File: src/rtl/inst_fetch_unit.sv
// Instruction fetch front end: fetch PC register, combinational instruction memory read,
// and an in-order prefetch FIFO that hands {pc, inst} to decode with valid/ready.
module inst_fetch_unit #(
  parameter int          ADDR_W   = 6,
  parameter int          DEPTH    = 4,
  parameter logic [31:0] RESET_PC = 32'h0
) (
  input  logic                      clk,
  input  logic                      rst,
  output logic [ADDR_W-1:0]         imem_offset,
  input  logic [31:0]               imem_data,
  input  logic                      redirect_valid,
  input  logic [31:0]               redirect_pc,
  output logic                      out_valid,
  input  logic                      out_ready,
  output logic [31:0]               out_inst,
  output logic [31:0]               out_pc,
  output logic [$clog2(DEPTH):0]    fifo_count
);

  localparam int PTR_W = $clog2(DEPTH);
  localparam int CNT_W = PTR_W + 1;
  localparam logic [31:0] NOP_INST = 32'h0000_0013;

  logic [31:0]      fetch_pc_q, fetch_pc_d;
  logic [PTR_W-1:0] wr_ptr_q, wr_ptr_d;
  logic [PTR_W-1:0] rd_ptr_q, rd_ptr_d;
  logic [CNT_W-1:0] count_q, count_d;
  logic [31:0]      fifo_pc_q   [DEPTH];
  logic [31:0]      fifo_pc_d   [DEPTH];
  logic [31:0]      fifo_inst_q [DEPTH];
  logic [31:0]      fifo_inst_d [DEPTH];

  logic pop;
  logic push;

  // Offset comes only from the PC register, so there is no path from ready/redirect.
  assign imem_offset = fetch_pc_q[ADDR_W+1:2];

  assign out_valid  = (count_q != '0);
  assign out_pc     = out_valid ? fifo_pc_q[rd_ptr_q]   : 32'h0;
  assign out_inst   = out_valid ? fifo_inst_q[rd_ptr_q] : NOP_INST;
  assign fifo_count = count_q;

  assign pop  = out_valid & out_ready;
  assign push = !redirect_valid & ((count_q < CNT_W'(DEPTH)) | pop);

  always_comb begin
    fetch_pc_d  = fetch_pc_q;
    wr_ptr_d    = wr_ptr_q;
    rd_ptr_d    = rd_ptr_q;
    count_d     = count_q;
    fifo_pc_d   = fifo_pc_q;
    fifo_inst_d = fifo_inst_q;

    // A redirect flushes everything, including a pop offered in the same cycle.
    if (redirect_valid) begin
      fetch_pc_d = redirect_pc & 32'hFFFF_FFFC;
      wr_ptr_d   = '0;
      rd_ptr_d   = '0;
      count_d    = '0;
    end else begin
      if (push) begin
        fifo_pc_d[wr_ptr_q]   = fetch_pc_q;
        fifo_inst_d[wr_ptr_q] = imem_data;
        wr_ptr_d              = wr_ptr_q + 1'b1;
        fetch_pc_d            = fetch_pc_q + 32'd4;
      end
      if (pop) begin
        rd_ptr_d = rd_ptr_q + 1'b1;
      end
      if (push && !pop) begin
        count_d = count_q + 1'b1;
      end else if (pop && !push) begin
        count_d = count_q - 1'b1;
      end
    end
  end

  always_ff @(posedge clk) begin
    if (rst) begin
      fetch_pc_q  <= RESET_PC;
      wr_ptr_q    <= '0;
      rd_ptr_q    <= '0;
      count_q     <= '0;
      fifo_pc_q   <= '{default: '0};
      fifo_inst_q <= '{default: '0};
    end else begin
      fetch_pc_q  <= fetch_pc_d;
      wr_ptr_q    <= wr_ptr_d;
      rd_ptr_q    <= rd_ptr_d;
      count_q     <= count_d;
      fifo_pc_q   <= fifo_pc_d;
      fifo_inst_q <= fifo_inst_d;
    end
  end

endmodule

File: config.mk
export PLATFORM = asap7
export DESIGN_NAME = inst_fetch_unit
export DESIGN_NICKNAME = d
export VERILOG_FILES = /design/src/rtl/inst_fetch_unit.sv
export SDC_FILE = /design/constraint.sdc
export NUM_CORES = 1
export LEC_CHECK = 0
export BUFFER_PORTS_ARGS = -buffer_cell BUFx2_ASAP7_75t_R
export CORE_ASPECT_RATIO = 1.1
export CORE_MARGIN = 1
export CORE_UTILIZATION = 41
export CORNER = TC
export CTS_CLUSTER_SIZE = 28
export DETAILED_ROUTE_END_ITERATION = 10
export HOLD_SLACK_MARGIN = 6.0
export MAX_ROUTING_LAYER = M5
export PLACE_DENSITY = 0.71
export RECOVER_POWER = 25
export SETUP_SLACK_MARGIN = 30.0
export SLEW_MARGIN = 0
export SYNTH_ARGS = -nofsm -noshare
export SYNTH_HDL_FRONTEND = slang
export SYNTH_SLANG_ARGS = --single-unit
File: constraint.sdc
# times in ps, capacitances in fF
create_clock -name clk -period 304 [get_ports clk]
set_clock_uncertainty 5 [all_clocks]
set_input_delay 30.4 -clock clk [delete_from_list [all_inputs] [get_ports clk]]
set_output_delay 30.4 -clock clk [all_outputs]
set_load 0.5 [all_outputs]
Word level (Yosys, flattened, before mapping)
Cells that the tools add are included.
{"block": "totals", "register_bits": 295, "input_bits": 68, "output_inout_bits": 74, "elab_cells": 55}
{"block": "op_classes", "n_reduce_logical": 11, "addsub": 5, "n_bitwise": 6, "muxes": 16, "order_cmp": 4}
{"operator": "32-bit two-way mux", "count": 9}
{"operator": "128-bit bitwise mux", "count": 2}
{"operator": "32-bit binary-select mux with 2-bit select", "count": 2}
{"operator": "32-bit demux with 2-bit select", "count": 1}
{"operator": "32-bit by 3-bit adder with 32-bit output, second input constant", "count": 1}
{"operator": "3-bit greater-or-equal comparator, second input constant", "count": 2}
{"operator": "3-bit two-way mux", "count": 2}
{"operator": "2-bit inverter with 3-bit output", "count": 2}
{"operator": "2-bit by 1-bit adder with 2-bit output, second input constant", "count": 2}
{"operator": "2-bit nonzero test", "count": 2}
{"operator": "3-bit by 1-bit adder with 3-bit output, second input constant", "count": 1}
{"operator": "1-bit logical AND", "count": 3}
{"operator": "1-bit logical NOT", "count": 3}
{"operator": "3-bit by 1-bit < comparator with 1-bit output, second input constant", "count": 1}
{"operator": "3-bit < comparator, second input constant", "count": 1}
{"operator": "3-bit nonzero test", "count": 1}
{"operator": "3-bit by 1-bit subtractor with 3-bit output, second input constant", "count": 1}
{"operator": "1-bit AND", "count": 2}
{"operator": "2-bit AND reduction", "count": 1}
{"operator": "2-bit OR reduction", "count": 1}
{"operator": "1-bit inverter", "count": 1}
{"operator": "1-bit OR", "count": 1}

Depth between registers and ports, before layout
Gate-level depths: netlist of the first run.
{"block": "depth", "ltp_word": 8, "depth_mapped": 8, "depth_no_buf": 8}

Least setup slack after synthesis of the first run
No wires, ideal clock.
{"block": "synth_timing", "path_type": "register to register", "startpoint": "reg count_q[2], in the netlist fifo_count[2]", "endpoint": "reg count_q[1], in the netlist fifo_count[1]", "setup_time_ps": 19.0, "n_path_buf": 0, "path_slack_ps": -0.6, "arrival_ps": 280.5, "stages_incl_launch_ff": 9, "period_less_slack_ps": 304.6, "required_ps": 280.0, "cell_sequence": "DFFHQNx1 > AND3x1 > INVx1 > NAND2x1 > NAND2x1 > FAx1 > INVx1 > AND3x1 > OA21x2"}
{"block": "synth_between", "elab_chain_cells": 7, "elab_cells_between_ends": 11, "cone_classes": "order compare: 1; mux: 1; bitwise: 3; reduce/logical: 6"}
{"item": "start, declared", "line_no": "28", "rtl": "logic [CNT_W-1:0] count_q, count_d;"}
{"item": "start signal, assigned", "line_no": "92", "rtl": "count_q <= count_d;"}
{"item": "parallel branches: the longest is 7 deep, another holds 3-bit < comparator"}
Parallel ways; which one is timed is not known.
A chain may end at the register's enable or synchronous reset.

Worst setup path after layout of the first run
{"block": "layout_timing", "startpoint": "reg rd_ptr_q[0]", "endpoint": "out out_inst[4]"}
{"block": "layout_between", "elab_chain_cells": 5}
{"item": "start, declared", "line_no": "27", "rtl": "logic [PTR_W-1:0] rd_ptr_q, rd_ptr_d;"}
{"item": "start signal, assigned", "line_no": "91", "rtl": "rd_ptr_q <= rd_ptr_d;"}
{"item": "2-bit inverter with 3-bit output (not written as such)", "line_no": "42", "rtl": "assign out_inst = out_valid ? fifo_inst_q[rd_ptr_q] : NOP_INST;"}
{"item": "32-bit binary-select mux with 2-bit select", "line_no": "42"}
{"item": "32-bit two-way mux (not written as such) (2 in series)", "line_no": "42"}
{"item": "32-bit two-way mux", "line_no": "42"}
{"item": "end, declared", "line_no": "16", "rtl": "output logic [31:0] out_inst,"}
Every way passes these cells. The select of a mux whose other input is x is not followed.

==> summary.md, run 1 <==
| Metric | Value |
|---|---|
| Seq cells post-synth | `285` |
| Final setup violating endpoints | `133` |
| Seq/Total Area, Yosys | `40.4%` |
| Setup crit end | `out_inst[4]` |
| CP required | `269 ps` |
| Fmax | `2.82 GHz` |
| Final Max Slew Viols | `0` |
| DR vias | `16,700` |
| Failing checks | `negative setup slack` |
| P&R area growth vs syn | `25.1%` |
| # IOs | `142` |
| Clock sink total | `285` |
| RSZ-0062 raised after global routing | `true` |
| Critical path cell sequence | `BUFx12f > BUFx6f > OA211x2 > OR3x1 > BUFx2` |
| Global route overflow | `0` |
| Synthesized area per cell | `0.127 um^2` |
| Final worst slack | `-50.6 ps` |
| Core Rows | `86` |
| Syn Std Cell Area | `206 um^2` |
| CP Capture Type | `output pin` |
| Max clock buf depth | `3` |
| Leakage | `284 nW` |
| Worst-Margin Slew | `139 ps` |
| Post-DP HPWL | `2940 um` |
| Internal | `1.85 mW` |
| Period utilization | `117%` |
| Synth area leaders | `DFFHQNx1 (40%), OA211x2 (21%), NAND2x1 (12%), OR3x1 (5.8%), BUFx2 (5.8%)` |
| Crit-path leading delay family | `flip-flops` |
| Drt wl/cell | `2.63 um` |
| CTS tree | `done` |
| Sw Share | `25.6%` |
| Seq pwr share | `48.3%` |
| Port Buffers | `137` |
| Logic pwr share | `18.7%` |
| Total CTS buffers | `17` |
| Die Span Y | `25.5 um` |
| Ys Warns | `1` |
| Antenna cells | `0` |
| Clock power share | `33.0%` |
| R2R Path End | `fetch_pc_q[12]` |
| Number of max-cap violations | `0` |
| RR Startpoint | `fifo_count[2]` |
| Yosys top cell area share | `40.4%` |
| P_sw | `0.636 mW` |
| Worst EP arrival | `319 ps` |
| CP Depth | `5` |
| Slew HR | `56.5%` |
| Htree depth | `1` |
| Post-synthesis cell type count | `28` |
| Clock Latency Late Sink | `88 ps` |
| Run status | `finished, violations left` |
| Largest net degree at the start of global routing | `79` |
| Final Net Count | `1,993` |
| Die Wd | `23.4 um` |
| Via count of the first global-routing pass | `15,000` |
| Starting Density | `41.6%` |
| Area leader, netlist | `DFFHQNx1` |
| Crit path launch | `rd_ptr_q[0]` |
| Internal reg-to-reg setup slack | `-17 ps` |
| Drt drc | `0` |
| Root buffer cell | `BUFx8` |
| Post-synthesis cell count | `1,625` |
| Die ar. | `596 um^2` |
| R2R depth | `8` |
| Slowest cell on crit path | `DFFHQNx3` |
| Final hold viol count | `0` |
| First-pass detailed-route iteration total | `4` |
| Share of layout cells above drive strength 1 | `54.5%` |
| Worst path bufs/invs | `3` |
| Setup_tns | `-3073 ps` |
| Max incr delay on CP | `82 ps` |
| CP max FO | `14` |
| Total GRT Usage | `14.0%` |
| Crit Path Category | `flip-flop to output pin` |
| Reg clk slew, reported paths | `17 ps` |
| Max rail drop VDD | `6740 uV` |
| Gpl congestion | `0.583` |
| Core area | `495 um^2` |
| PwrDens | `9640 nW/um^2` |
| Final wirelength | `5530 um` |
| Initial DRC count | `460` |
| Worst hold slack | `9.02 ps` |
| First-pass GRT wire length | `8170 um` |
| Min cycle time layout | `355 ps` |
| DRT antenna net count | `0` |
| Hold Path Class | `primary input to flip-flop` |
| Vias/cell | `7.94` |
| CP Launch Type | `flip-flop` |
[repair_timing]
| action | CTS | global route |
|---|---|---|
| endpoints found under the hold margin | 162 | 0 |
| gates resized for setup | 187 | 63 |
| hold buffers | 146 | 0 |
| setup endpoints to repair | 313 | 333 |
| gates cloned | 33 | 7 |
| pin swaps | 80 | 34 |
| setup buffers | 35 | 13 |
[synth_stat cells, drive strengths merged]
cell,count
OR3,137
XOR2,1
AO21,9
DFFHQN,285
NAND2,274
AND4,1
OAI21,9
BUF,170
AO22,12
AND5,1
AO32,7
AO221,1
INV,167
OA21,73
TIELO,1
OR4,17
AND2,9
OR5,4
OA211,379
NOR2,20
XNOR2,15
NOR3,3
AND3,14
FA,1
OR2,13
AOI21,2
[tightest hold or removal path, cell delays in order]
cell and delay, ps:
BUFx2 15, BUFx2 17, BUFx2 17, AND2x2 18, AO32x1 18
[worst min path at each step]
stage                    startpoint  cells past startpoint  slack, ps              end
CTS                   imem_data[15]                      4          6  fifo_inst_q[15]
detailed placement    fifo_count[2]                      1         60    fifo_count[2]
floorplan                 out_ready                      2         41    fifo_count[2]
finish              redirect_pc[11]                      5          9   fetch_pc_q[11]
global route           imem_data[8]                      4          6   fifo_inst_q[8]
global placement      fifo_count[2]                      1         57    fifo_count[2]
[per-layer routing]
metal / vias up / track usage [%] / part of all wire [%] / wire length (um)
M7: - / - / 0 / 0
M5: 0 / 1.74 / 2.1 / 117
M6: 0 / - / 0 / 0
M3: 1101 / 21.8 / 49 / 2700
M1: 6242 / - / - / -
M4: 103 / 2.89 / 12 / 647
M2: 9252 / 25.6 / 37 / 2070
[metrics by stage]
stage / utilization [%] / cell area, um^2 / power [mW] / worst slack [ps] / cells
3_3_place_gp: 44.1 / 218 / 1.59 / -3.39 / 1843
6_report: 52.0 / 257 / 2.48 / -50.6 / 2104
2_1_floorplan: - / 208 / 1.51 / 8.40 / 1626
4_1_cts: 51.0 / 253 / 2.47 / -49.5 / 2084
5_1_grt: 52.0 / 257 / 2.53 / -58.5 / 2104
3_5_place_dp: 44.1 / 218 / 1.59 / -5.16 / 1843
[state kept, by name (all words and copies together) (netlist names)]
signal       flops
wr_ptr_q         2
fifo_pc_q      120
fifo_count       3
rd_ptr_q         2
fetch_pc_q      30
fifo_inst_q    128
[area by class of cell]
cell class,instances,area (um^2)
clock inverter,3,0.248
clock buffer,24,6.15
sequential,285,83.2
tie,2,0.0875
tap,172,5.02
inverter,167,7.45
multi-input combinational,1003,108
timing repair buffer,448,47.7
fill,2265,238
[cell families (layout without fill, tap and decap cells)]
family	after synthesis	count (layout)	share of synthesized area, %
compound gates	492	492	27.3
simple gates	493	494	21.2
flops	285	285	40.4
xor+xnor	16	16	1.25
other cells	1	2	0.0212
buf+inv	337	642	9.70
fa+ha+maj	1	1	0.0991
[power by group through the flow]
stage                     Combinational, mW  Clock, mW  Sequential (mW)
final                                 0.463      0.819             1.20
after global routing                  0.482      0.848             1.20
after CTS                             0.451      0.820             1.20
after detailed placement              0.356          0             1.23
after global placement                0.353          0             1.23
after floorplan                       0.278          0             1.23
[layout by cell type, fill, tap and decap left out, types with 37 or more instances in the layout]
| cell | instances |
|---|---|
| BUFx12f | 45 |
| BUFx2 | 288 |
| BUFx3 | 59 |
| BUFx6f | 37 |
| DFFHQNx1 | 282 |
| INVx1 | 163 |
| NAND2x1 | 202 |
| NAND2x2 | 72 |
| OA211x2 | 379 |
| OA21x2 | 73 |
| OR3x1 | 134 |
Note: power is estimated with default switching activity, not from simulation.
==> run 2, diff against run 1 <==
--- a/config.mk
+++ b/config.mk
@@ -10,6 +10,7 @@
 export CORE_MARGIN = 1
 export CORE_UTILIZATION = 41
 export CORNER = TC
+export CTS_BUF_LIST = BUFx8_ASAP7_75t_R
 export CTS_CLUSTER_SIZE = 28
 export DETAILED_ROUTE_END_ITERATION = 10
 export HOLD_SLACK_MARGIN = 6.0
==> run 2 against run 1 <==
Compared with the run above:
- the flow still finishes with violations (negative setup slack)
- routed wire length rose by 3.8%
- global-route usage shrank 0.11 points
- utilization rose by 1.4 points
- cell area grew 2.7%
- hold slack better by 1.8 ps
- flip-flop and latch count unchanged
- via count up 2.1%
- register-to-register slack barely moved
- largest power group unchanged
- setup slack got worse by 4.3 ps
==> summary.md, run 2 (synthesized netlist as in run 1, its figures left out) <==
| Metric | Value |
|---|---|
| Run status | `finished, violations left` |
| Failing checks | `negative setup slack` |
| Leakage | `293 nW` |
| Placement Setup Slack | `-5.16 ps` |
| Final Power | `2.64 mW` |
| P&R area growth vs syn | `28.4%` |
| Crit path launch | `rd_ptr_q[0]` |
| Post-DP HPWL | `2940 um` |
| CP Depth | `6` |
| DRT antenna net count | `0` |
| # IOs | `142` |
| Worst path bufs/invs | `3` |
| Internal reg-to-reg setup slack | `-16 ps` |
| Final Net Count | `2,017` |
| Final worst slack | `-54.9 ps` |
| RSZ-0062 raised after global routing | `true` |
| Clock sink total | `285` |
| Worst-Margin Slew | `165 ps` |
| Final wirelength | `5740 um` |
| R2R Path End | `fetch_pc_q[9]` |
| R2R depth | `8` |
| Port Buffers | `137` |
| Share of layout cells above drive strength 1 | `56.9%` |
| Htree depth | `2` |
| Reg clk slew, reported paths | `16 ps` |
| Cell mode on critical path | `BUFx12f` |
| Final hold viol count | `0` |
| Vias/cell | `7.94` |
| Setup_tns | `-3339 ps` |
| Max reg flops | `128` |
| Slowest cell on crit path | `DFFHQNx3` |
| CP required | `269 ps` |
| Largest net degree at the start of global routing | `79` |
| Max clock buf depth | `3` |
| Setup crit end | `out_inst[3]` |
| Die Wd | `23.4 um` |
| Worst EP arrival | `324 ps` |
| Max rail drop VDD | `5980 uV` |
| Most common cell after layout, fill and taps aside | `OA211x2` |
| Total GRT Usage | `13.8%` |
| Hold Path Class | `primary input to flip-flop` |
| Crit Path Category | `flip-flop to output pin` |
| Die ar. | `596 um^2` |
| Die Span Y | `25.5 um` |
| CP max FO | `30` |
| Period utilization | `118%` |
| Drt wl/cell | `2.67 um` |
| Most frequent cells in the layout | `OA211x2 (379), DFFHQNx1 (282), BUFx2 (270)` |
| CP Launch Type | `flip-flop` |
| Largest registers | `fifo_inst_q x128, fifo_pc_q x120, fetch_pc_q x30` |
| Min cycle time layout | `359 ps` |
| Drt drc | `0` |
| Global route overflow | `0` |
| Final setup violating endpoints | `136` |
| RR Startpoint | `fifo_count[2]` |
| Slew HR | `48.5%` |
| Critical path cell sequence | `BUFx12f > BUFx12f > NAND2x1 > OA211x2 > OA21x2 > BUFx2` |
| PwrDens | `9990 nW/um^2` |
| Core Rows | `86` |
| Top reg by flops | `fifo_inst_q` |
| Clock Latency Late Sink | `85 ps` |
| Final Max Slew Viols | `0` |
| Antenna cells | `0` |
| Gpl congestion | `0.583` |
| Crit-path leading delay family | `flip-flops` |
| CP Capture Type | `output pin` |
| CTS tree | `done` |
| Fmax | `2.79 GHz` |
| Number of max-cap violations | `0` |
| First-pass detailed-route iteration total | `4` |
| Root buffer cell | `BUFx8` |
| Hold Crit Start | `redirect_pc[31]` |
| Max incr delay on CP | `85 ps` |
| DR vias | `17,100` |
| Initial DRC count | `445` |
| Core area | `495 um^2` |
| Starting Density | `41.6%` |
| First-pass GRT wire length | `8100 um` |
| Total CTS buffers | `37` |
| Via count of the first global-routing pass | `15,100` |
==> run 2: cell count changes in the layout (fill, tap and decap cells not counted), moves of 9 or more <==
| cell | previous run | this run |
|---|---|---|
| INVx1 | 163 | 178 |
| BUFx16f | 20 | 7 |
| BUFx2 | 288 | 270 |
| BUFx8 | 4 | 48 |
| BUFx3 | 59 | 68 |
| NAND2x1 | 202 | 159 |
| NAND2x2 | 72 | 115 |
==> run 2: metrics by stage <==
step | area (um^2) | std cells | hold WS [ps] | util [%]
2_1_floorplan | 208 | 1626 | 41.1 | -
3_3_place_gp | 218 | 1843 | 57.0 | 44.1
3_5_place_dp | 218 | 1843 | 59.5 | 44.1
4_1_cts | 251 | 2096 | 6.29 | 50.6
5_1_grt | 264 | 2147 | 6.50 | 53.4
6_report | 264 | 2147 | 10.8 | 53.4
==> run 2: worst min-delay path by stage <==
| stage | to | cells past startpoint | slack [ps] |
|---|---|---|---|
| 6_report | fetch_pc_q[31] | 4 | 11 |
| 4_1_cts | fetch_pc_q[31] | 4 | 6 |
| 3_3_place_gp | fifo_count[2] | 1 | 57 |
| 3_5_place_dp | fifo_count[2] | 1 | 60 |
| 2_1_floorplan | fifo_count[2] | 2 | 41 |
| 5_1_grt | fetch_pc_q[31] | 4 | 7 |
==> run 2: layer usage <==
| metal | GRT usage (%) | routed length, um | vias up |
|---|---|---|---|
| M7 | - | 0 | - |
| M6 | - | 0 | 0 |
| M5 | 2.23 | 139 | 0 |
| M4 | 2.91 | 758 | 141 |
| M3 | 21.3 | 2770 | 1296 |
| M2 | 25.3 | 2070 | 9310 |
| M1 | - | - | 6310 |
==> run 2: power by group <==
part           total (mW)  internal (mW)  switching (mW)
combinational       0.494          0.274           0.219
sequential           1.21           1.17          0.0368
clock               0.942          0.524           0.418
total                2.64           1.97           0.674
==> run 2: layout make-up <==
type                            count  area [um^2]
Fill cell                        2224          231
Clock inverter                     20         1.01
Clock buffer                       46         8.05
Multi-Input combinational cell   1004          110
Sequential cell                   285         83.2
Inverter                          167         7.48
Tie cell                            2       0.0875
Tap cell                          172         5.02
Timing Repair Buffer              451         49.3
==> run 2: worst register-to-register path, stage by stage, from the launching register on <==
cell and delay (ps):
DFFHQNx1 57, BUFx2 31, NOR2x2 13, BUFx2 21, BUFx2 48, OR5x1 63, XNOR2x2 32, NAND2x1 8
OA211x2 35
==> run 2: what timing repair did <==
item	in CTS	in global routing
pin swaps	73	89
setup endpoints to repair	312	329
cloned	21	30
hold endpoints to repair	162	2
gates resized for setup	151	176
hold buffers	135	2
setup buffers	31	19
==> run 3, diff against run 2 <==
--- a/config.mk
+++ b/config.mk
@@ -17,7 +17,7 @@
 export MAX_ROUTING_LAYER = M5
 export PLACE_DENSITY = 0.71
 export RECOVER_POWER = 25
-export SETUP_SLACK_MARGIN = 30.0
+export SETUP_SLACK_MARGIN = 10.0
 export SLEW_MARGIN = 0
 export SYNTH_ARGS = -nofsm -noshare
 export SYNTH_HDL_FRONTEND = slang
==> run 3 against run 2 <==
Compared with the run above:
- the run still ends with negative setup slack unresolved
- via count is 3.4% lower
- critical path depth is 1 lower
- register-to-register slack worse by 5 ps
- hold slack worse by 0.75 ps
- cell count is 2.6% lower
- sequential share of layout area is 2.2 points higher
- largest cell class unchanged
- highest routed layer unchanged
==> summary.md, run 3 (synthesized netlist as in run 1, its figures left out) <==
| Metric | Value |
|---|---|
| Die Span Y | `25.5 um` |
| CP Launch Type | `flip-flop` |
| Leakage | `255 nW` |
| Most frequent cells in the layout | `OA211x2 (379), BUFx2 (284), DFFHQNx1 (282)` |
| Core Rows | `86` |
| Clock Latency Late Sink | `85 ps` |
| Top reg by flops | `fifo_inst_q` |
| Logic pwr share | `17.5%` |
| Most common cell after layout, fill and taps aside | `OA211x2` |
| Die ar. | `596 um^2` |
| Slowest cell on crit path | `DFFHQNx2` |
| Max clock buf depth | `3` |
| Critical path cell sequence | `INVx4 > BUFx10 > OA211x2 > OA21x2 > BUFx2` |
| Final hold viol count | `0` |
| Final wirelength | `5190 um` |
| Final worst slack | `-57.4 ps` |
| Slew HR | `60.5%` |
| Via count of the first global-routing pass | `14,700` |
| Drt wl/cell | `2.48 um` |
| Final Net Count | `1,963` |
| Final setup violating endpoints | `123` |
| P_sw | `0.645 mW` |
| Sw Share | `25.6%` |
| Final Max Slew Viols | `0` |
| Fmax | `2.77 GHz` |
| Total CTS buffers | `37` |
| Htree depth | `2` |
| Internal | `1.87 mW` |
| Failing checks | `negative setup slack` |
| Worst EP arrival | `326 ps` |
| Share of layout cells above drive strength 1 | `50.7%` |
| Hold Path Class | `primary input to flip-flop` |
| Gpl congestion | `0.572` |
| Root buffer cell | `BUFx8` |
| Port Buffers | `137` |
| DRT antenna net count | `0` |
| Worst hold slack | `10.1 ps` |
| Post-layout util | `49.9%` |
| Total GRT Usage | `12.6%` |
| Min cycle time layout | `361 ps` |
| CP Capture Type | `output pin` |
| CP max FO | `32` |
| Vias/cell | `7.88` |
| Max incr delay on CP | `70 ps` |
| Largest registers | `fifo_inst_q x128, fifo_pc_q x120, fetch_pc_q x30` |
| Reg clk slew, reported paths | `15 ps` |
| Core area | `495 um^2` |
| Initial DRC count | `396` |
| Drt drc | `0` |
| Largest net degree at the start of global routing | `67` |
| Worst-Margin Slew | `127 ps` |
| Period utilization | `119%` |
| # IOs | `142` |
| First-pass GRT wire length | `7480 um` |
| Seq pwr share | `47.7%` |
| RSZ-0062 raised after global routing | `true` |
| CP required | `269 ps` |
| First-pass detailed-route iteration total | `4` |
| Antenna cells | `0` |
| DR vias | `16,500` |
| Max reg flops | `128` |
| CTS tree | `done` |
| Die Wd | `23.4 um` |
| Clock sink total | `285` |
| Starting Density | `41.6%` |
| Max rail drop VDD | `4830 uV` |
| Run status | `finished, violations left` |
| Post-DP HPWL | `2910 um` |
| Global route overflow | `0` |
| Crit Path Category | `flip-flop to output pin` |
| Number of max-cap violations | `0` |
| PwrDens | `10,200 nW/um^2` |
| Clock power share | `34.8%` |
| P&R area growth vs syn | `20.0%` |
-- run 3: cell count changes in the layout (fill, tap and decap cells not counted), sizes merged --
cell,previous run,this run
OR2,15,13
OR3,137,138
BUF,497,438
INV,187,191
-- run 3: worst max-delay path, delay by kind of cell (launching register included) --
kind,cells,cell delay (ps)
buffers and inverters,3,67
DFF,1,70
AOI/OAI and AO/OA,2,84
-- run 3: path summary, 6_finish.rpt --
kind	from	to	slack [ps]	cells after the start
setup reg to reg	fifo_count[2]	fifo_inst_q[53]	-20	8
hold / removal	redirect_pc[29]	fetch_pc_q[29]	10	4
hold reg to reg	fifo_inst_q[82]	fifo_inst_q[82]	70	2
setup / recovery	rd_ptr_q[1]	out_pc[16]	-57	5
-- run 3: power by group through the flow --
| stage | sequential [mW] | combinational, mW | clock [mW] |
|---|---|---|---|
| CTS | 1.20 | 0.404 | 0.881 |
| finish | 1.20 | 0.441 | 0.876 |
| floorplan | 1.23 | 0.271 | 0 |
| global placement | 1.23 | 0.355 | 0 |
| global route | 1.20 | 0.460 | 0.919 |
| detailed placement | 1.23 | 0.358 | 0 |
-- run 3: metal layers --
metal	wire length (um)	up-vias	track usage (%)
M1	-	6200	-
M6	0	0	-
M3	2490	1178	19.1
M4	598	125	2.35
M5	115	0	1.68
M7	0	-	-
M2	1990	8975	23.9
-- run 3: through the flow --
step / worst slack [ps] / power, mW / setup TNS [ps] / cells / instance area (um^2)
after CTS: -46.5 / 2.49 / -2598 / 2055 / 239
after floorplan: 7.43 / 1.50 / 0 / 1626 / 206
after global placement: 6.88 / 1.59 / 0 / 1840 / 218
final: -57.4 / 2.52 / -3469 / 2091 / 247
after detailed placement: 3.61 / 1.59 / 0 / 1840 / 218
after global routing: -64.0 / 2.58 / -4658 / 2091 / 247
-- run 3: cell type report --
class | instances | area, um^2
clock buffers | 40 | 7.00
repair buffers | 398 | 38.5
fillers | 2428 | 248
well taps | 172 | 5.02
tie cells | 2 | 0.0875
flip-flops and latches | 285 | 83.2
clock inverters | 24 | 1.24
multi-input cells | 1003 | 105
inverters | 167 | 7.45
-- run 3: repair_timing --
action	4_1_cts	5_1_grt
pin swaps	3	35
hold buffers	143	1
gates cloned	1	20
setup buffers	7	16
endpoints found under the hold margin	162	1
gates resized for setup	35	90
endpoints found under the setup margin	183	245
